Note: the PDK is modified. The flow below ran on IHP SG13G2 with a modified .lib file, in which the cells' delays, pin capacitances and power were randomly rescaled. The results are therefore not those of the original IHP SG13G2. The other PDK files (.lef, .gds, wire RC) are unchanged.

===== src/rtl/wb_sel_mux3_if.sv =====
// Writeback-select bus for the RV32I register-file write port.
// Carries the three candidate values, the decoder's select and the chosen result.
// The master drives the candidates and the select; the slave (the selector) returns wb_data.
interface wb_sel_mux3_if #(
    parameter int WIDTH = 32
);
    logic [WIDTH-1:0] pc_four;
    logic [WIDTH-1:0] alu_data;
    logic [WIDTH-1:0] ld_data;
    logic [1:0]       wb_sel;
    logic [WIDTH-1:0] wb_data;

    modport master (
        output pc_four,
        output alu_data,
        output ld_data,
        output wb_sel,
        input  wb_data
    );

    modport slave (
        input  pc_four,
        input  alu_data,
        input  ld_data,
        input  wb_sel,
        output wb_data
    );
endinterface


===== src/rtl/wb_sel_mux3.sv =====
// Writeback-source selector for the RV32I datapath.
// Chooses PC+4, the ALU result or load data for the register-file write port.
// The reserved select 2'b11 forces all-zeros, so the write port never sees a stale or
// undefined value. REG_OUT=0 gives a pure combinational path; REG_OUT=1 adds one
// output register with a synchronous active-high reset for pipelined variants.
module wb_sel_mux3 #(
    parameter int WIDTH   = 32,
    parameter bit REG_OUT = 1'b0
) (
    input  logic          clk,
    input  logic          rst,
    wb_sel_mux3_if.slave  bus
);

    localparam logic [1:0] SEL_PC4 = 2'b00;
    localparam logic [1:0] SEL_ALU = 2'b01;
    localparam logic [1:0] SEL_LD  = 2'b10;

    // Selected candidate for the current inputs. Both build variants use it.
    logic [WIDTH-1:0] sel_s;

    // Fully specified select decode; the reserved code and any unknown select fall to zero.
    always_comb begin
        sel_s = {WIDTH{1'b0}};
        case (bus.wb_sel)
            SEL_PC4: sel_s = bus.pc_four;
            SEL_ALU: sel_s = bus.alu_data;
            SEL_LD:  sel_s = bus.ld_data;
            default: sel_s = {WIDTH{1'b0}};
        endcase
    end

    generate
        if (REG_OUT) begin : g_reg
            logic [WIDTH-1:0] wb_data_r;

            // Output register: reset overrides any select, and otherwise captures the value
            // selected at this edge. This discards any value in flight when reset arrives.
            always_ff @(posedge clk) begin
                if (rst) begin
                    wb_data_r <= {WIDTH{1'b0}};
                end else begin
                    wb_data_r <= sel_s;
                end
            end

            assign bus.wb_data = wb_data_r;
        end else begin : g_comb
            // Clock and reset have no function in the combinational build. They are folded
            // into a sink net so the ports stay in place for drop-in compatibility.
            logic unused_clk_rst_s;
            assign unused_clk_rst_s = &{1'b0, clk, rst};

            assign bus.wb_data = sel_s;
        end
    endgenerate

endmodule


===== src/flat_wrapper.sv =====
// flat-port wrapper written by rule: the top's interface ports become plain ports
module wb_sel_mux3_flat 
#(
    parameter int WIDTH   = 32,
    parameter bit REG_OUT = 1'b0
)
  (clk, rst, bus_pc_four, bus_alu_data, bus_ld_data, bus_wb_sel, bus_wb_data);
  wb_sel_mux3_if #(.WIDTH(WIDTH)) bus_i ();
  input  logic clk;
  input  logic rst;
  input wire logic [$bits(bus_i.pc_four)-1:0] bus_pc_four;
  input wire logic [$bits(bus_i.alu_data)-1:0] bus_alu_data;
  input wire logic [$bits(bus_i.ld_data)-1:0] bus_ld_data;
  input wire logic [$bits(bus_i.wb_sel)-1:0] bus_wb_sel;
  output wire logic [$bits(bus_i.wb_data)-1:0] bus_wb_data;
  assign bus_i.pc_four = bus_pc_four;
  assign bus_i.alu_data = bus_alu_data;
  assign bus_i.ld_data = bus_ld_data;
  assign bus_i.wb_sel = bus_wb_sel;
  assign bus_wb_data = bus_i.wb_data;
  wb_sel_mux3 #(.WIDTH(WIDTH), .REG_OUT(REG_OUT)) u_core (.clk(clk), .rst(rst), .bus(bus_i));
endmodule

===== config.mk =====
export PLATFORM = ihp-sg13g2
export DESIGN_NAME = wb_sel_mux3_flat
export DESIGN_NICKNAME = d
export VERILOG_FILES = /design/src/rtl/wb_sel_mux3_if.sv /design/src/rtl/wb_sel_mux3.sv /design/src/flat_wrapper.sv
export SDC_FILE = /design/constraint.sdc
export NUM_CORES = 1
export LEC_CHECK = 0
export ABC_AREA = 1
export BUFFER_PORTS_ARGS = -buffer_cell sg13g2_buf_2
export CORE_AREA = 20 20 83 86
export DETAILED_ROUTE_END_ITERATION = 10
export DIE_AREA = 0 0 103 106
export LIB_FILES = /design/modified/sg13g2_stdcell_typ_1p20V_25C.lib
export PLACE_DENSITY = 0.87
export SETUP_SLACK_MARGIN = 0.02
export SYNTH_ARGS = -nofsm -noshare
export SYNTH_HDL_FRONTEND = slang
export SYNTH_SLANG_ARGS = --single-unit

===== constraint.sdc =====
create_clock -name vclk -period 1.2
set_input_delay 0.24 -clock vclk [all_inputs]
set_output_delay 0.24 -clock vclk [all_outputs]
set_load 0.05 [all_outputs]

===== ihp-sg13g2_excerpts/config.mk =====
# Some lines of ihp-sg13g2/config.mk
# A value set with ?= is a default, which the design's own settings replace.
export DONT_USE_CELLS += \
sg13g2_lgcp_1 \
sg13g2_sighold \
sg13g2_slgcp_1 \
sg13g2_dfrbp_2
export MIN_ROUTING_LAYER    ?= Metal2
export MAX_ROUTING_LAYER    ?= Metal5

===== ihp-sg13g2_excerpts/tech.lef =====
# Some lines of ihp-sg13g2/lef/sg13g2_tech.lef
LAYER Metal2
  TYPE ROUTING ;
  DIRECTION VERTICAL ;
  PITCH 0.48 ;
  WIDTH 0.20 ;
END Metal2
LAYER Metal3
  TYPE ROUTING ;
  DIRECTION HORIZONTAL ;
  PITCH 0.42 ;
  WIDTH 0.20 ;
END Metal3
LAYER Metal4
  TYPE ROUTING ;
  DIRECTION VERTICAL ;
  PITCH 0.48 ;
  WIDTH 0.20 ;
END Metal4
LAYER Metal5
  TYPE ROUTING ;
  DIRECTION HORIZONTAL ;
  PITCH 0.42 ;
  WIDTH 0.20 ;
END Metal5
# Some lines of ihp-sg13g2/lef/sg13g2_stdcell.lef
SITE CoreSite
  CLASS CORE ;
  SIZE 0.48 BY 3.78 ;
END CoreSite

===== ihp-sg13g2_excerpts/setRC.tcl =====
# Some lines of ihp-sg13g2/setRC.tcl
# kohm/um and pF/um, for estimates until the routed wires are extracted.
set_layer_rc -layer Metal2 -resistance 2.53519E-03 -capacitance 1.69121E-04
set_layer_rc -layer Metal3 -resistance 1.54329E-03 -capacitance 1.82832E-04
set_layer_rc -layer Metal4 -resistance 6.31424E-04 -capacitance 1.66454E-04
set_layer_rc -layer Metal5 -resistance 6.84051E-04 -capacitance 8.57431E-05
set_wire_rc -signal -resistance 2.07259E-03 -capacitance 1.73072E-04
set_wire_rc -clock -resistance 2.48603E-03 -capacitance 1.44812E-04

===== ihp-sg13g2_excerpts/modified/cells.lib =====
/* modified .lib (not the original values) */
/* An excerpt, not the whole library; the values are the modified ones that the flow read. It holds,
   for a selection of cell families, the type with the most total area after synthesis (run 1). Some
   cells of the worst setup path after synthesis (run 1) are included. Some of that path's arcs have
   their delay table, with only the index points near the path's slews and loads. Further tables are
   examples, with their first few index points only. Other cells, attributes and tables are omitted.
   */
/* /design/modified/sg13g2_stdcell_typ_1p20V_25C.lib (modified) */
library (sg13g2_stdcell_typ_1p20V_25C) {
  delay_model : table_lookup;
  capacitive_load_unit (1,pf);
  leakage_power_unit : "1pW";
  time_unit : "1ns";
  voltage_unit : "1V";
  input_threshold_pct_fall : 50;
  input_threshold_pct_rise : 50;
  nom_voltage : 1.2;
  output_threshold_pct_fall : 50;
  output_threshold_pct_rise : 50;
  slew_lower_threshold_pct_fall : 20;
  slew_lower_threshold_pct_rise : 20;
  slew_upper_threshold_pct_fall : 80;
  slew_upper_threshold_pct_rise : 80;
  power_lut_template (POWER_7x7ds1) {
    variable_1 : input_transition_time;
    variable_2 : total_output_net_capacitance;
  }
  lu_table_template (TIMING_DELAY_7x7ds1) {
    variable_1 : input_net_transition;
    variable_2 : total_output_net_capacitance;
  }
  cell (sg13g2_buf_1) {
    area : 7.2576;
    pin (X) {
      direction : "output";
      function : "A";
      timing () {
        related_pin : "A";
        timing_sense : positive_unate;
        timing_type : combinational;
        cell_fall (TIMING_DELAY_7x7ds1) {
          index_1 ("0.0186, 0.0966, 0.174");
          index_2 ("0.001, 0.0234, 0.039, 0.0648");
          values ( \
            "0.0521713, 0.106812, 0.141346, 0.198166", \
            "0.0846265, 0.140715, 0.175314, 0.23218", \
            "0.104367, 0.161829, 0.196537, 0.253554" \
          );
        }
      }
    }
    pin (A) {
      direction : "input";
      capacitance : 0.00239919;
      rise_capacitance : 0.00243029;
      fall_capacitance : 0.00236809;
    }
  }
  cell (sg13g2_buf_16) {
    area : 45.36;
    pin (X) {
      direction : "output";
      function : "A";
      timing () {
        related_pin : "A";
        timing_sense : positive_unate;
        timing_type : combinational;
        cell_fall (TIMING_DELAY_7x7ds1) {
          index_1 ("0.0186, 0.0966");
          index_2 ("0.001, 0.3744");
          values ( \
            "0.0624917, 0.128264", \
            "0.0991554, 0.166209" \
          );
        }
      }
    }
    pin (A) {
      direction : "input";
      capacitance : 0.0180729;
      rise_capacitance : 0.0183759;
      fall_capacitance : 0.0177698;
    }
  }
  cell (sg13g2_buf_8) {
    area : 23.5872;
    cell_leakage_power : 955.912;
    pin (X) {
      direction : "output";
      function : "A";
      internal_power () {
        related_pin : "A";
        rise_power (POWER_7x7ds1) {
          index_1 ("0.0186, 0.0966");
          index_2 ("0.001, 0.1872");
          values ( \
            "0.0409657, 0.0456509", \
            "0.0401587, 0.0434007" \
          );
        }
      }
    }
    pin (A) {
      direction : "input";
      capacitance : 0.00907973;
      rise_capacitance : 0.00923138;
      fall_capacitance : 0.00892808;
    }
  }
  cell (sg13g2_inv_4) {
    area : 10.8864;
    cell_leakage_power : 634.763;
    pin (Y) {
      direction : "output";
      function : "!(A)";
      timing () {
        related_pin : "A";
        timing_sense : negative_unate;
        timing_type : combinational;
        cell_rise (TIMING_DELAY_7x7ds1) {
          index_1 ("0.0186, 0.0966, 0.174");
          index_2 ("0.001, 0.0936, 0.156");
          values ( \
            "0.0192165, 0.097071, 0.146988", \
            "0.0357259, 0.145848, 0.197696", \
            "0.0436665, 0.184391, 0.242472" \
          );
        }
      }
    }
    pin (A) {
      direction : "input";
      capacitance : 0.0148119;
      rise_capacitance : 0.0150774;
      fall_capacitance : 0.0145461;
    }
  }
  cell (sg13g2_nand3_1) {
    area : 9.072;
    cell_leakage_power : 134.265;
    pin (Y) {
      direction : "output";
      function : "!(A*B*C)";
      timing () {
        related_pin : "B";
        timing_sense : negative_unate;
        timing_type : combinational;
        cell_rise (TIMING_DELAY_7x7ds1) {
          index_1 ("0.0186, 0.0966, 0.174");
          index_2 ("0.001, 0.0234");
          values ( \
            "0.0375122, 0.118231", \
            "0.0724497, 0.173257", \
            "0.0916055, 0.217684" \
          );
        }
      }
      timing () {
        related_pin : "C";
        timing_sense : negative_unate;
        timing_type : combinational;
        cell_fall (TIMING_DELAY_7x7ds1) {
          index_1 ("0.0186, 0.0966");
          index_2 ("0.0234, 0.039, 0.0648");
          values ( \
            "0.244492, 0.362513, 0.557865", \
            "0.284179, 0.402833, 0.598334" \
          );
        }
      }
      internal_power () {
        related_pin : "C";
        rise_power (POWER_7x7ds1) {
          index_1 ("0.0186, 0.0966");
          index_2 ("0.001, 0.0234");
          values ( \
            "0.00260777, 0.00262099", \
            "0.00237236, 0.00250268" \
          );
        }
      }
    }
    pin (A) {
      direction : "input";
      capacitance : 0.00385889;
      rise_capacitance : 0.00390709;
      fall_capacitance : 0.00381069;
    }
    pin (B) {
      direction : "input";
      capacitance : 0.00403272;
      rise_capacitance : 0.00417398;
      fall_capacitance : 0.00389145;
    }
    pin (C) {
      direction : "input";
      capacitance : 0.00399209;
      rise_capacitance : 0.00415434;
      fall_capacitance : 0.00382984;
    }
  }
  cell (sg13g2_nor2_2) {
    area : 10.8864;
    cell_leakage_power : 369.87;
    pin (Y) {
      direction : "output";
      function : "!(A+B)";
      timing () {
        related_pin : "A";
        timing_sense : negative_unate;
        timing_type : combinational;
        cell_rise (TIMING_DELAY_7x7ds1) {
          index_1 ("0.0186, 0.0966");
          index_2 ("0.001, 0.0234, 0.039");
          values ( \
            "0.0472735, 0.127444, 0.181872", \
            "0.0752737, 0.164278, 0.219661" \
          );
        }
      }
      internal_power () {
        related_pin : "B";
        rise_power (POWER_7x7ds1) {
          index_1 ("0.0186, 0.0966");
          index_2 ("0.001, 0.0234, 0.039");
          values ( \
            "0.00426589, 0.00507726, 0.00517679", \
            "0.00421742, 0.00450635, 0.00461948" \
          );
        }
      }
    }
    pin (A) {
      direction : "input";
      capacitance : 0.00882105;
      rise_capacitance : 0.00875155;
      fall_capacitance : 0.00889054;
    }
    pin (B) {
      direction : "input";
      capacitance : 0.00851857;
      rise_capacitance : 0.0087417;
      fall_capacitance : 0.00829542;
    }
  }
}

Results with the modified .lib:
## Word-level counts from Yosys, hierarchy flattened

Index checks and enable logic that the tools add are counted.

| cells by class | value |
|---|---|
| reduce and logical (&&, ||, !) cells | 1 |
| multiplexer cells | 1 |
| equality and inequality tests | 2 |

Operator list:

| kind | count |
|---|---|
| case mux 32 bit (3 select lines) | 1 |
| equality test 2 x 1 -> 1 bit (second input constant) | 1 |
| equality test 2 bit (second input constant) | 1 |
| zero test 2 bit | 1 |

| word-level totals | value |
|---|---|
| word-level logic and storage cells | 4 |
| input bits | 100 |
| bits in registers | 0 |

## Longest topological paths before layout

Gate-level depths: netlist (run 1).

| depth | value |
|---|---|
| word-level depth | 2 |
| gate-level depth with buffers | 5 |
| depth with buffers taken out | 4 |

## Worst setup path before layout (run 1)

OpenSTA, ideal clock, no wires.

| path | value |
|---|---|
| path kind | input -> output |
| start point | input port bus_wb_sel[1] |
| end point | output port bus_wb_data[12] |
| stages | 4 |
| required time | 0.960 ns |
| path buffers | 2 |
| setup slack | -0.054 ns |
| data arrival time | 1.014 ns |
| cell sequence | buf_16 buf_1 nand3_1 nand3_1 |

| between the ends | value |
|---|---|
| longest elaborated chain between the ends | 2 |
| elaborated cells between the ends (all ways) | 4 |
| those cells by class | eq/ne (2); mux (1); reduce/logical (1) |

Ends and longest elaborated chain:

| what | line | RTL |
|---|---|---|
| start: declaration | flat_wrapper.sv:14 | `input wire logic [$bits(bus_i.wb_sel)-1:0] bus_wb_sel;` |
| equality test 2 bit, or another cell as far along | wb_sel_mux3.sv:25 | `case (bus.wb_sel)` |
| case mux 32 bit (3 select lines) * | wb_sel_mux3.sv:25 |  |
| end: declaration | flat_wrapper.sv:15 | `output wire logic [$bits(bus_i.wb_data)-1:0] bus_wb_data;` |

Every way passes the cells marked *; elsewhere a longest branch is shown, timed or not.

## Worst setup path after layout (run 1)

| path | value |
|---|---|
| start point | input port bus_wb_sel[0] |
| end point | output port bus_wb_data[20] |

The elaborated chain is that of the path after synthesis.

## Cells and area after synthesis (run 1), for the excerpt's cell types

Cells by type:

| cell type | count | total area (um2) |
|---|---|---|
| nand3_1 | 65 | 589.7 |
| buf_8 | 3 | 70.8 |
| buf_16 | 1 | 45.4 |
| nor2_2 | 3 | 32.7 |
| buf_1 | 4 | 29.0 |
| inv_4 | 2 | 21.8 |
| other types (4) | 66 | 598.8 |
| all cells | 144 | 1,388.0 |

## Cell delays on the worst setup path before layout (run 1)

OpenSTA, ideal clock, no wires.

| launch | value |
|---|---|
| path kind | input -> output |
| input arrival | 0.2400 ns |

Arc by arc:

| cell type | arc | edge in and out | input transition (ns) | fanout | output load (pF) | arc delay (ns) |
|---|---|---|---|---|---|---|
| buf_16 | A -> X | fall -> fall | 0.0000 | 9 | 0.0526 | 0.0628 |
| buf_1 | A -> X | fall -> fall | 0.0249 | 10 | 0.0389 | 0.1439 |
| nand3_1 | B -> Y | fall -> rise | 0.1248 | 1 | 0.0042 | 0.0949 |
| nand3_1 | C -> Y | rise -> fall | 0.0690 | 1 | 0.0500 | 0.4719 |

| at the end point | value |
|---|---|
| data arrival time | 1.0135 ns |
| required time | 0.9600 ns |
| setup slack | -0.0535 ns |

Results with the modified .lib:
==> results of run 1 <==
==> synth_stat cells (all sizes together) <==
library cell	instances	share of area
inv	2	0.016
nand2	63	0.41
nand3	65	0.42
nor2	3	0.024
buf	11	0.13
==> final cells by class <==
cell class | instances | area [um2]
repair buffers | 163 | 1936
inverters | 2 | 29.03
fillers | 159 | 587.9
multi-input cells | 131 | 1221
==> worst max-delay path: stages <==
cell     delay [ps]
buf_16           60
nor2_2          120
buf_8           120
buf_1           100
nand2_2          70
nand3_1          70
buf_4           140
==> cell families after synthesis <==
| kind of cell | share of synthesized area |
|---|---|
| buf+inv | 0.1438 |
| simple gates | 0.8562 |
==> timing repair <==
action | 4_1_cts | 5_1_grt
pin swaps | 7 | 16
gates resized for setup | 33 | 27
setup buffers | 4 | 2
endpoints found under the setup margin | 32 | 31
==> final timing paths <==
check / start / to / slack [ps] / depth (start not counted)
setup / recovery: bus_wb_sel[0] / bus_wb_data[20] / 30 / 7
hold / removal: bus_pc_four[2] / bus_wb_data[2] / 780 / 4
==> layer usage <==
metal | routed length (um) | share of wire | vias to the layer above | track usage
Metal3 | 3250 | 0.41 | 46 | 0.1303
Metal1 | - | - | 790 | -
Metal4 | 293 | 0.037 | 0 | 0
Metal2 | 4393 | 0.55 | 716 | 0.2446
Metal5 | 0 | 0 | - | 0
==> power groups by stage <==
stage / registers [mW] / clock network, mW / logic (mW)
floorplan: 0 / 0 / 0.298
global placement: 0 / 0 / 0.545
detailed placement: 0 / 0 / 0.552
CTS: 0 / 0 / 0.601
global route: 0 / 0 / 0.676
==> insert_results.sql, run 1 <==
INSERT INTO impl_metrics (metric_group, metric, value, unit) VALUES
('run_status', 'run_status', 'finished clean', ''),
('layout', 'final.clkbuf_count', '0', ''),
('power_and_ir_drop', 'sw_frac_of_total', '0.5281', ''),
('floorplanning', 'floorplan.die_area', '10920', 'um2'),
('placed_design', 'dpl-instance-area', '2787', 'um2'),
('yosys', 'synth.avg_cell_area', '9.639', 'um2'),
('worst_hold_path', 'hold_class', 'in2out', ''),
('timing', 'setup_repair_after_global_routing_missed_its_margin', 'true', ''),
('power_and_ir_drop', 'share_seq_of_total_power', '0', ''),
('drt', 'via_count', '1552', ''),
('drt', 'drtIter0Drc', '104', ''),
('floorplanning', 'floorplan.die.height', '106', 'um'),
('drt', 'pre_antenna_drt_iters', '4', ''),
('drt', 'drt-total-wl', '7.937', 'mm'),
('timing', 'drv_fanout', '0', ''),
('floorplanning', 'rows', '16', ''),
('placed_design', 'dp_slack', '-69.74', 'ps'),
('yosys', 'yosysWarnings', '0', ''),
('floorplanning', 'tap-cell-count', '0', ''),
('yosys', 'yosysSeqAreaShare', '0', ''),
('layout', 'finish.utilization', '0.8442', ''),
('yosys', 'synth.lib_cells_used.distinct', '10', ''),
('power_and_ir_drop', 'maxPowerGroup', 'combinational logic', ''),
('timing', 'finalHoldViolCount', '0', ''),
('critical_path', 'timing.critical_path.from_type', 'input port', ''),
('layout', 'sequential_cell_total', '0', ''),
('clock_network', 'number_of_hold_repair_buffers_added_at_the_cts_stage', '0', ''),
('power_and_ir_drop', 'power_combinational', '0.646', 'mW'),
('timing', 'setup_viol', '0', ''),
('yosys', 'synth_nets', '244', ''),
('power_and_ir_drop', 'net-switching-power', '0.3409', 'mW'),
('floorplanning', 'initial_utilization', '0.3678', ''),
('timing', 'timing.final.max_slew_violations', '0', ''),
('timing', 'totalNegativeSetupSlack', '0', 'ps'),
('timing', 'fin_hold_ws', '775.2', 'ps'),
('drt', 'wl_per_cell', '26.81', 'um'),
('drt', 'avgViaCountPerCell', '5.243', ''),
('floorplanning', 'floorplan.core_area', '3774', 'um2'),
('timing', 'layout_worst_path_cycle_share', '0.9777', ''),
('floorplanning', 'chipWidth', '103', 'um'),
('global_route', 'largest_net_degree_at_the_start_of_global_routing', '9', ''),
('critical_path', 'critical_path.endpoint_type', 'output port', ''),
('floorplanning', 'top_level_ports', '132', ''),
('power_and_ir_drop', 'power.total', '0.6456', 'mW'),
('power_and_ir_drop', 'internal_power', '0.3045', 'mW'),
('layout', 'flow.area_growth_from_synthesis', '129.5', '%'),
('layout', 'final_common_cell', 'buf_2', ''),
('layout', 'layout_common_cells', 'buf_2, nand3_1, nand2_2', ''),
('yosys', 'post_synth_instance_area', '1388', 'um2'),
('layout', 'drive_gt1_frac', '0.6723', ''),
('global_route', 'grt_overflow', '0', ''),
('global_route', 'global_route.usage.total', '0.08939', ''),
('layout', 'design_area', '3186', 'um2'),
('critical_path', 'timing.setup.critical_path_class', 'in2out', ''),
('global_route', 'grt_pass1_vias', '1452', ''),
('power_and_ir_drop', 'total_leakage_power', '126.4', 'nW'),
('job', 'maxCapViolCount', '0', ''),
('layout', 'final_net_count', '398', ''),
('drt', 'route.detailed.drc', '0', ''),
('power_and_ir_drop', 'share_comb_of_total_power', '1.000', ''),
('critical_path', 'worstPathMaxFanout', '5', ''),
('global_route', 'initial_antenna_violation_count', '0', ''),
('power_and_ir_drop', 'largest_voltage_drop_on_the_vdd_net', '3871', 'uV'),
('timing', 'slew_worst_pin', '126.3', 'ps'),
('placed_design', 'place.detailed.hpwl', '6.252', 'mm'),
('timing', 'worst_slack', '26.78', 'ps'),
('timing', 'finalWorstPathRequiredPeriod', '1173', 'ps'),
('global_route', 'first_pass_grt_wire_length', '10.55', 'mm'),
('placed_design', 'io_buffer_count', '130', ''),
('placed_design', 'instance_count_after_placement_with_tap_cells_included', '290', ''),
('drt', 'ant_nets', '0', ''),
('critical_path', 'critPathRequiredTime', '960', 'ps'),
('timing', 'fmax', '852.4', 'MHz'),
('timing', 'timing.max_slew.rel_slack', '0.9496', ''),
('layout', 'antenna-diode-count', '0', ''),
('power_and_ir_drop', 'power_density_over_the_cells', '202.6', 'nW/um2'),
('layout', 'finalNonFillerCells', '296', ''),
('critical_path', 'cp_data_arrival_time', '930', 'ps'),
('yosys', 'synth_cells', '144', ''),
('placed_design', 'gpl.final_weighted_congestion', '0.6181', ''),
('layout', 'regArea', '0', 'um2'),
('power_and_ir_drop', 'seq-power', '0', 'mW');
No activity file was read; power rests on OpenSTA's default activity.
==> run 2, diff against run 1 <==
==> constraint.sdc (replaced) <==
create_clock -name vclk -period 1.2
set_input_delay 0.06 -clock vclk [all_inputs]
set_output_delay 0.06 -clock vclk [all_outputs]
set_load 0.1 [all_outputs]
Results with the modified .lib:
==> run 2 against run 1 <==
Effect of this change: the run now fails in global routing; area after synthesis stayed put; synthesized cell count is the same.
==> insert_results.sql, run 2 <==
INSERT INTO impl_metrics (metric_group, metric, value, unit) VALUES
('floorplanning', 'rows', '16', ''),
('run_status', 'stop_stage', 'global routing', ''),
('placed_design', 'place.detailed.hpwl', '8.170', 'mm'),
('placed_design', 'gpl.final_weighted_congestion', '0.6349', ''),
('yosys', 'synth.avg_cell_area', '9.639', 'um2'),
('yosys', 'synth_cells', '144', ''),
('clock_network', 'cts_post_setup_buffers_inserted', '0', ''),
('timing', 'worst_path_end_type', 'top-level output', ''),
('yosys', 'yosysSeqAreaShare', '0', ''),
('clock_network', 'number_of_hold_repair_buffers_added_at_the_cts_stage', '0', ''),
('floorplanning', 'top_level_ports', '132', ''),
('global_route', 'initial_antenna_violation_count', '0', ''),
('run_status', 'error', '[ERROR DPL-0033] detailed placement checks failed during check placement.', ''),
('floorplanning', 'chipWidth', '103', 'um'),
('yosys', 'synthTopCellsByCount', 'nand3_1, nand2_1, nand2_2', ''),
('yosys', 'yosysWarnings', '0', ''),
('global_route', 'largest_net_degree_at_the_start_of_global_routing', '9', ''),
('yosys', 'yosysMostFrequentCell', 'nand3_1', ''),
('floorplanning', 'floorplan.die.height', '106', 'um'),
('run_status', 'run_status', 'stopped before the end', ''),
('yosys', 'proportion_of_netlist_area_held_by_the_largest_area_contributor', '0.4248', ''),
('placed_design', 'dp_slack', '7.839', 'ps'),
('yosys', 'synth_nets', '244', ''),
('floorplanning', 'initial_utilization', '0.3678', ''),
('yosys', 'post_synth_instance_area', '1388', 'um2'),
('placed_design', 'io_buffer_count', '130', ''),
('yosys', 'synthDominantAreaCellType', 'nand3_1', ''),
('yosys', 'netlist_top_cells_area', 'nand3_1, nand2_2, nand2_1', ''),
('timing', 'crit_endpoint', 'bus_wb_data[23]', ''),
('yosys', 'synth.lib_cells_used.distinct', '10', '');
==> run 2: through the flow <==
stage          area [um2]  cells  utilization
4_1_cts              3685    280       0.9764
3_5_place_dp         3681    280       0.9755
3_3_place_gp         3681    280       0.9755
2_1_floorplan        1403    144            -
==> run 2: cells by family after synthesis <==
| kind of cell | synth area share |
|---|---|
| buffers and inverters | 0.1438 |
| and+or+nand+nor | 0.8562 |
==> run 2: timing repair <==
action | 4_1_cts
endpoints found under the setup margin | 3
gates resized for setup | 2
gates cloned | 0
==> run 3, diff against run 2 <==
--- a/config.mk
+++ b/config.mk
@@ -7,12 +7,11 @@
 export LEC_CHECK = 0
 export ABC_AREA = 1
 export BUFFER_PORTS_ARGS = -buffer_cell sg13g2_buf_2
-export CORE_AREA = 20 20 83 86
+export CORE_AREA = 20 20 111 114
 export DETAILED_ROUTE_END_ITERATION = 10
-export DIE_AREA = 0 0 103 106
+export DIE_AREA = 0 0 131 134
 export LIB_FILES = /design/modified/sg13g2_stdcell_typ_1p20V_25C.lib
-export PLACE_DENSITY = 0.87
-export SETUP_SLACK_MARGIN = 0.02
+export PLACE_DENSITY_LB_ADDON = 0.15
 export SYNTH_ARGS = -nofsm -noshare
 export SYNTH_HDL_FRONTEND = slang
 export SYNTH_SLANG_ARGS = --single-unit
Results with the modified .lib:
==> run 3 against run 2 <==
Effect of this change: the flow now finishes without violations.
==> insert_results.sql, run 3 (synthesis results as in run 1) <==
INSERT INTO impl_metrics (metric_group, metric, value, unit) VALUES
('drt', 'pre_antenna_drt_iters', '4', ''),
('drt', 'avgViaCountPerCell', '4.783', ''),
('power_and_ir_drop', 'power_density_over_the_cells', '286.2', 'nW/um2'),
('timing', 'timing.max_slew.rel_slack', '0.8881', ''),
('drt', 'drtIter0Drc', '59', ''),
('placed_design', 'dpl-instance-area', '3707', 'um2'),
('global_route', 'grt_pass1_vias', '1421', ''),
('drt', 'route.detailed.drc', '0', ''),
('critical_path', 'crit_start', 'bus_wb_sel[0]', ''),
('global_route', 'first_pass_grt_wire_length', '10.66', 'mm'),
('timing', 'layout_worst_path_cycle_share', '0.9142', ''),
('critical_path', 'critical_path.endpoint_type', 'output port', ''),
('placed_design', 'place.detailed.hpwl', '7.008', 'mm'),
('power_and_ir_drop', 'seq-power', '0', 'mW'),
('floorplanning', 'floorplan.core_area', '8230', 'um2'),
('drt', 'ant_nets', '0', ''),
('timing', 'setup_repair_after_global_routing_missed_its_margin', 'false', ''),
('critical_path', 'timing.setup.critical_path_class', 'in2out', ''),
('drt', 'drt-total-wl', '7.652', 'mm'),
('timing', 'worst_slack', '103.0', 'ps'),
('floorplanning', 'floorplan.die.height', '134', 'um'),
('global_route', 'global_route.usage.total', '0.05535', ''),
('timing', 'slew_worst_pin', '280.6', 'ps'),
('placed_design', 'gpl.final_weighted_congestion', '0.6182', ''),
('worst_hold_path', 'timing.hold.worst_path_depth', '4', ''),
('critical_path', 'worstPathMaxFanout', '7', ''),
('power_and_ir_drop', 'largest_voltage_drop_on_the_vdd_net', '2479', 'uV'),
('drt', 'wl_metal3', '4.112', 'mm'),
('timing', 'timing.final.max_slew_violations', '0', ''),
('power_and_ir_drop', 'share_comb_of_total_power', '0.999', ''),
('power_and_ir_drop', 'net-switching-power', '0.5377', 'mW'),
('power_and_ir_drop', 'share_seq_of_total_power', '0', ''),
('layout', 'sequential_cell_total', '0', ''),
('layout', 'finish.utilization', '0.4522', ''),
('floorplanning', 'tap-cell-count', '0', ''),
('timing', 'totalNegativeSetupSlack', '0', 'ps'),
('placed_design', 'instance_count_after_placement_with_tap_cells_included', '281', ''),
('run_status', 'run_status', 'finished clean', ''),
('power_and_ir_drop', 'total_leakage_power', '733.6', 'nW'),
('placed_design', 'io_buffer_count', '130', ''),
('layout', 'final.clkbuf_count', '0', ''),
('drt', 'metal2_routed_wirelength_after_detailed_routing', '3.528', 'mm'),
('job', 'maxCapViolCount', '0', ''),
('critical_path', 'timing.critical_path.from_type', 'input port', ''),
('floorplanning', 'initial_utilization', '0.1687', ''),
('drt', 'via_count', '1344', ''),
('power_and_ir_drop', 'sw_frac_of_total', '0.5049', ''),
('global_route', 'initial_antenna_violation_count', '0', ''),
('critical_path', 'cp_data_arrival_time', '1040', 'ps'),
('power_and_ir_drop', 'power.total', '1.065', 'mW'),
('layout', 'design_area', '3721', 'um2'),
('floorplanning', 'floorplan.die_area', '17550', 'um2'),
('drt', 'metal4RoutedLength', '12', 'um'),
('floorplanning', 'rows', '24', ''),
('layout', 'final_net_count', '383', ''),
('timing', 'setup_viol', '0', ''),
('clock_network', 'cts_post_setup_buffers_inserted', '0', ''),
('power_and_ir_drop', 'internal_power', '0.5266', 'mW'),
('floorplanning', 'chipWidth', '131', 'um'),
('layout', 'drive_gt1_frac', '0.6157', ''),
('power_and_ir_drop', 'maxPowerGroup', 'combinational logic', ''),
('layout', 'fillerInstances', '529', ''),
('layout', 'flow.area_growth_from_synthesis', '168.1', '%'),
('timing', 'drv_fanout', '0', ''),
('global_route', 'grt_overflow', '0', ''),
('timing', 'finalWorstPathRequiredPeriod', '1097', 'ps'),
('worst_hold_path', 'hold_class', 'in2out', ''),
('layout', 'layout_common_cells', 'buf_2, nand3_1, nand2_1', ''),
('drt', 'wl_per_cell', '27.23', 'um'),
('critical_path', 'critPathRequiredTime', '1140', 'ps'),
('timing', 'finalHoldViolCount', '0', ''),
('layout', 'finalNonFillerCells', '281', ''),
('placed_design', 'dp_slack', '20.55', 'ps'),
('layout', 'antenna-diode-count', '0', ''),
('layout', 'regArea', '0', 'um2'),
('timing', 'fmax', '911.6', 'MHz'),
('layout', 'final_common_cell', 'buf_2', ''),
('global_route', 'largest_net_degree_at_the_start_of_global_routing', '9', ''),
('floorplanning', 'top_level_ports', '132', ''),
('power_and_ir_drop', 'power_combinational', '1.06', 'mW'),
('worst_hold_path', 'min_from', 'bus_pc_four[2]', ''),
('timing', 'fin_hold_ws', '460.5', 'ps');
run 3: path summary, 6_finish.rpt:
kind,to
worst max-delay path,bus_wb_data[7]
worst min-delay path,bus_wb_data[2]
run 3: critical path, cell delays in order:
cell and delay (ps):
buf_2 120, inv_4 80, nor2_2 220, buf_2 190, nand2_1 90, nand3_1 140, buf_16 130
run 3: what timing repair did:
item                       4_1_cts  5_1_grt
gates resized for setup          0        4
hold buffers                     0        0
setup endpoints to repair        0        7
run 3: per-layer routing:
layer,GRT usage,share of wire
Metal5,0,0
Metal4,0,0.0016
Metal3,0.1061,0.54
Metal2,0.1159,0.46
run 3: area by class of cell:
| class | instances | area, um2 | share of cell area |
|---|---|---|---|
| Timing Repair Buffer | 148 | 2511 | 0.6748 |
| Multi-Input combinational cell | 131 | 1188 | 0.3194 |
| Inverter | 2 | 21.77 | 0.005851 |
run 3: power groups by stage:
| stage | combinational, mW | sequential, mW | clock [mW] |
|---|---|---|---|
| 2_1_floorplan | 0.462 | 0 | 0 |
| 3_3_place_gp | 1.06 | 0 | 0 |
| 3_5_place_dp | 1.06 | 0 | 0 |
| 4_1_cts | 1.07 | 0 | 0 |
| 5_1_grt | 1.10 | 0 | 0 |
==> run 4, diff against run 3 <==
--- a/config.mk
+++ b/config.mk
@@ -5,7 +5,6 @@
 export SDC_FILE = /design/constraint.sdc
 export NUM_CORES = 1
 export LEC_CHECK = 0
-export ABC_AREA = 1
 export BUFFER_PORTS_ARGS = -buffer_cell sg13g2_buf_2
 export CORE_AREA = 20 20 111 114
 export DETAILED_ROUTE_END_ITERATION = 10
Results with the modified .lib:
==> run 4 against run 3 <==
Effect of this change: global-route usage shrank 0.13 points; sequential cell count is the same; first-iteration DRC count shrank 5.1%; die area is the same; largest cell class unchanged; sequential share of layout area is the same; core utilization grew 4.7 points; count of clock-buffer cells in the layout is the same; highest routed layer unchanged; maximum frequency shrank 4.1%; critical path depth shrank 1; area after synthesis grew 22%; non-clock buffer count is the same.
==> insert_results.sql, run 4 <==
INSERT INTO impl_metrics (metric_group, metric, value, unit) VALUES
('critical_path', 'critical_path.endpoint_type', 'output port', ''),
('placed_design', 'io_buffer_count', '130', ''),
('timing', 'drv_fanout', '0', ''),
('power_and_ir_drop', 'maxPowerGroup', 'combinational logic', ''),
('layout', 'sequential_cell_total', '0', ''),
('layout', 'antenna-diode-count', '0', ''),
('power_and_ir_drop', 'share_comb_of_total_power', '1.000', ''),
('floorplanning', 'chipWidth', '131', 'um'),
('global_route', 'initial_antenna_violation_count', '0', ''),
('power_and_ir_drop', 'net-switching-power', '0.5171', 'mW'),
('floorplanning', 'initial_utilization', '0.2059', ''),
('power_and_ir_drop', 'power_density_over_the_cells', '286.8', 'nW/um2'),
('run_status', 'run_status', 'finished clean', ''),
('yosys', 'netlist_top_cells_area', 'mux2_1, nor2b_1, buf_16', ''),
('critical_path', 'worstPathMaxFanout', '8', ''),
('yosys', 'proportion_of_netlist_area_held_by_the_largest_area_contributor', '0.6852', ''),
('timing', 'setup_viol', '0', ''),
('global_route', 'grt_util_metal4', '0', ''),
('drt', 'route.detailed.drc', '0', ''),
('drt', 'drt-total-wl', '7.240', 'mm'),
('layout', 'regArea', '0', 'um2'),
('timing', 'timing.final.max_slew_violations', '0', ''),
('drt', 'pre_antenna_drt_iters', '4', ''),
('power_and_ir_drop', 'largest_voltage_drop_on_the_vdd_net', '2423', 'uV'),
('critical_path', 'timing.critical_path.slowest_cell_delay', '330', 'ps'),
('clock_network', 'cts_post_setup_buffers_inserted', '0', ''),
('yosys', 'synth.avg_cell_area', '15.84', 'um2'),
('timing', 'finalWorstPathRequiredPeriod', '1144', 'ps'),
('critical_path', 'cp_data_arrival_time', '1080', 'ps'),
('global_route', 'grt.busiest_layer', 'Metal2', ''),
('drt', 'via_count', '1174', ''),
('layout', 'layout_common_cells', 'buf_2, mux2_1, nor2b_1, buf_16, mux2_2', ''),
('timing', 'timing.max_slew.rel_slack', '0.9291', ''),
('timing', 'fmax', '874.2', 'MHz'),
('timing', 'slew_worst_pin', '177.7', 'ps'),
('global_route', 'grt_pass1_vias', '1350', ''),
('critical_path', 'crit_chain', 'buf_2 > buf_8 > buf_2 > mux2_1 > mux2_1 > buf_16', ''),
('critical_path', 'critPathRequiredTime', '1140', 'ps'),
('yosys', 'synthTopCellsByCount', 'mux2_1, nor2b_1, buf_2', ''),
('floorplanning', 'tap-cell-count', '0', ''),
('power_and_ir_drop', 'internal_power', '0.6594', 'mW'),
('yosys', 'synth_cells', '107', ''),
('power_and_ir_drop', 'share_seq_of_total_power', '0', ''),
('drt', 'avgViaCountPerCell', '4.811', ''),
('global_route', 'first_pass_grt_wire_length', '10.38', 'mm'),
('drt', 'ant_nets', '0', ''),
('timing', 'fin_hold_ws', '640.6', 'ps'),
('floorplanning', 'top_level_ports', '132', ''),
('yosys', 'post_synth_mux_area_share', '0.6852', ''),
('yosys', 'fraction_of_the_mapped_netlist_area_in_simple_logic_gates', '0.1713', ''),
('job', 'maxCapViolCount', '0', ''),
('global_route', 'gr-usage-metal3', '0.07589', ''),
('timing', 'layout_worst_path_cycle_share', '0.9533', ''),
('timing', 'totalNegativeSetupSlack', '0', 'ps'),
('power_and_ir_drop', 'power_combinational', '1.18', 'mW'),
('global_route', 'grt_overflow', '0', ''),
('floorplanning', 'rows', '24', ''),
('floorplanning', 'floorplan.core_area', '8230', 'um2'),
('layout', 'finalNonFillerCells', '244', ''),
('yosys', 'synthDominantAreaCellType', 'mux2_1', ''),
('critical_path', 'timing.critical_path.from_type', 'input port', ''),
('layout', 'finish.utilization', '0.4987', ''),
('layout', 'flow.area_growth_from_synthesis', '142.2', '%'),
('yosys', 'post_synth_instance_area', '1695', 'um2'),
('layout', 'drive_gt1_frac', '0.6352', ''),
('power_and_ir_drop', 'sw_frac_of_total', '0.4393', ''),
('yosys', 'synth.lib_cells_used.distinct', '5', ''),
('yosys', 'synth_nets', '207', ''),
('layout', 'final_net_count', '346', ''),
('drt', 'wl_per_cell', '29.67', 'um'),
('floorplanning', 'floorplan.die_area', '17550', 'um2'),
('floorplanning', 'floorplan.die.height', '134', 'um'),
('timing', 'finalHoldViolCount', '0', ''),
('yosys', 'yosysMostFrequentCell', 'mux2_1', ''),
('placed_design', 'place.detailed.hpwl', '6.683', 'mm'),
('critical_path', 'timing.setup.critical_path_class', 'in2out', ''),
('yosys', 'yosysSeqAreaShare', '0', ''),
('worst_hold_path', 'hold_class', 'in2out', ''),
('layout', 'final.clkbuf_count', '0', ''),
('yosys', 'synth_comb_area_leader', 'multiplexers', ''),
('power_and_ir_drop', 'power.total', '1.177', 'mW'),
('global_route', 'global_route.usage.total', '0.05401', ''),
('timing', 'setup_repair_after_global_routing_missed_its_margin', 'false', ''),
('power_and_ir_drop', 'total_leakage_power', '706.1', 'nW'),
('global_route', 'largest_net_degree_at_the_start_of_global_routing', '9', ''),
('critical_path', 'crit_slowest_cell', 'mux2_1', ''),
('layout', 'final_common_cell', 'buf_2', ''),
('power_and_ir_drop', 'seq-power', '0', 'mW'),
('global_route', 'grtUsagemetal2', '0.1511', ''),
('placed_design', 'instance_count_after_placement_with_tap_cells_included', '244', ''),
('drt', 'drtIter0Drc', '56', ''),
('yosys', 'xor_and_xnor_area_share_after_synthesis', '0', ''),
('yosys', 'yosysWarnings', '0', ''),
('yosys', 'synth-compound-area-share', '0', ''),
('placed_design', 'gpl.final_weighted_congestion', '0.5830', '');
## run 4: cell type report
type / instances / area, um2
Fill cell: 485 / 4126
Timing Repair Buffer: 148 / 2629
Multi-Input combinational cell: 96 / 1475
## run 4: per-layer routing
metal   vias to the layer above  wire length (um)
Metal2                      522              4451
Metal3                        2              2761
Metal4                        0                26
Metal5                        -                 0
Metal1                      650                 -
## run 4: metrics by stage
step / cell area [um2] / worst slack (ps)
CTS: 4042 / 1.025
finish: 4104 / 56.07
global placement: 4033 / -0.1675
floorplan: 1695 / 2.076
detailed placement: 4033 / -8.229
global route: 4104 / 3.103
## run 4: worst max-delay path, delay by kind of cell
family | cells | cell delay (ps)
buffers and inverters | 4 | 400
multiplexers | 2 | 620
## run 4: repair_timing
action,CTS,global route
endpoints found under the setup margin,5,16
hold buffers,0,0
resized for setup,5,13
## run 4: power groups by stage
stage | Combinational, mW | Sequential (mW) | Clock, mW
after floorplan | 0.566 | 0 | 0
after global placement | 1.16 | 0 | 0
after detailed placement | 1.17 | 0 | 0
after CTS | 1.17 | 0 | 0
after global routing | 1.21 | 0 | 0
## run 4: kinds of logic (layout without fill, tap and decap cells)
family,Yosys count,in the layout
multiplexers,64,64
AND/OR/NAND/NOR,32,32
buffers and inverters,11,148
## run 4: path summary, 6_finish.rpt
check | from | endpoint | slack, ps | cells past startpoint
min | bus_wb_sel[1] | bus_wb_data[20] | 640 | 3
max | bus_wb_sel[0] | bus_wb_data[4] | 60 | 6
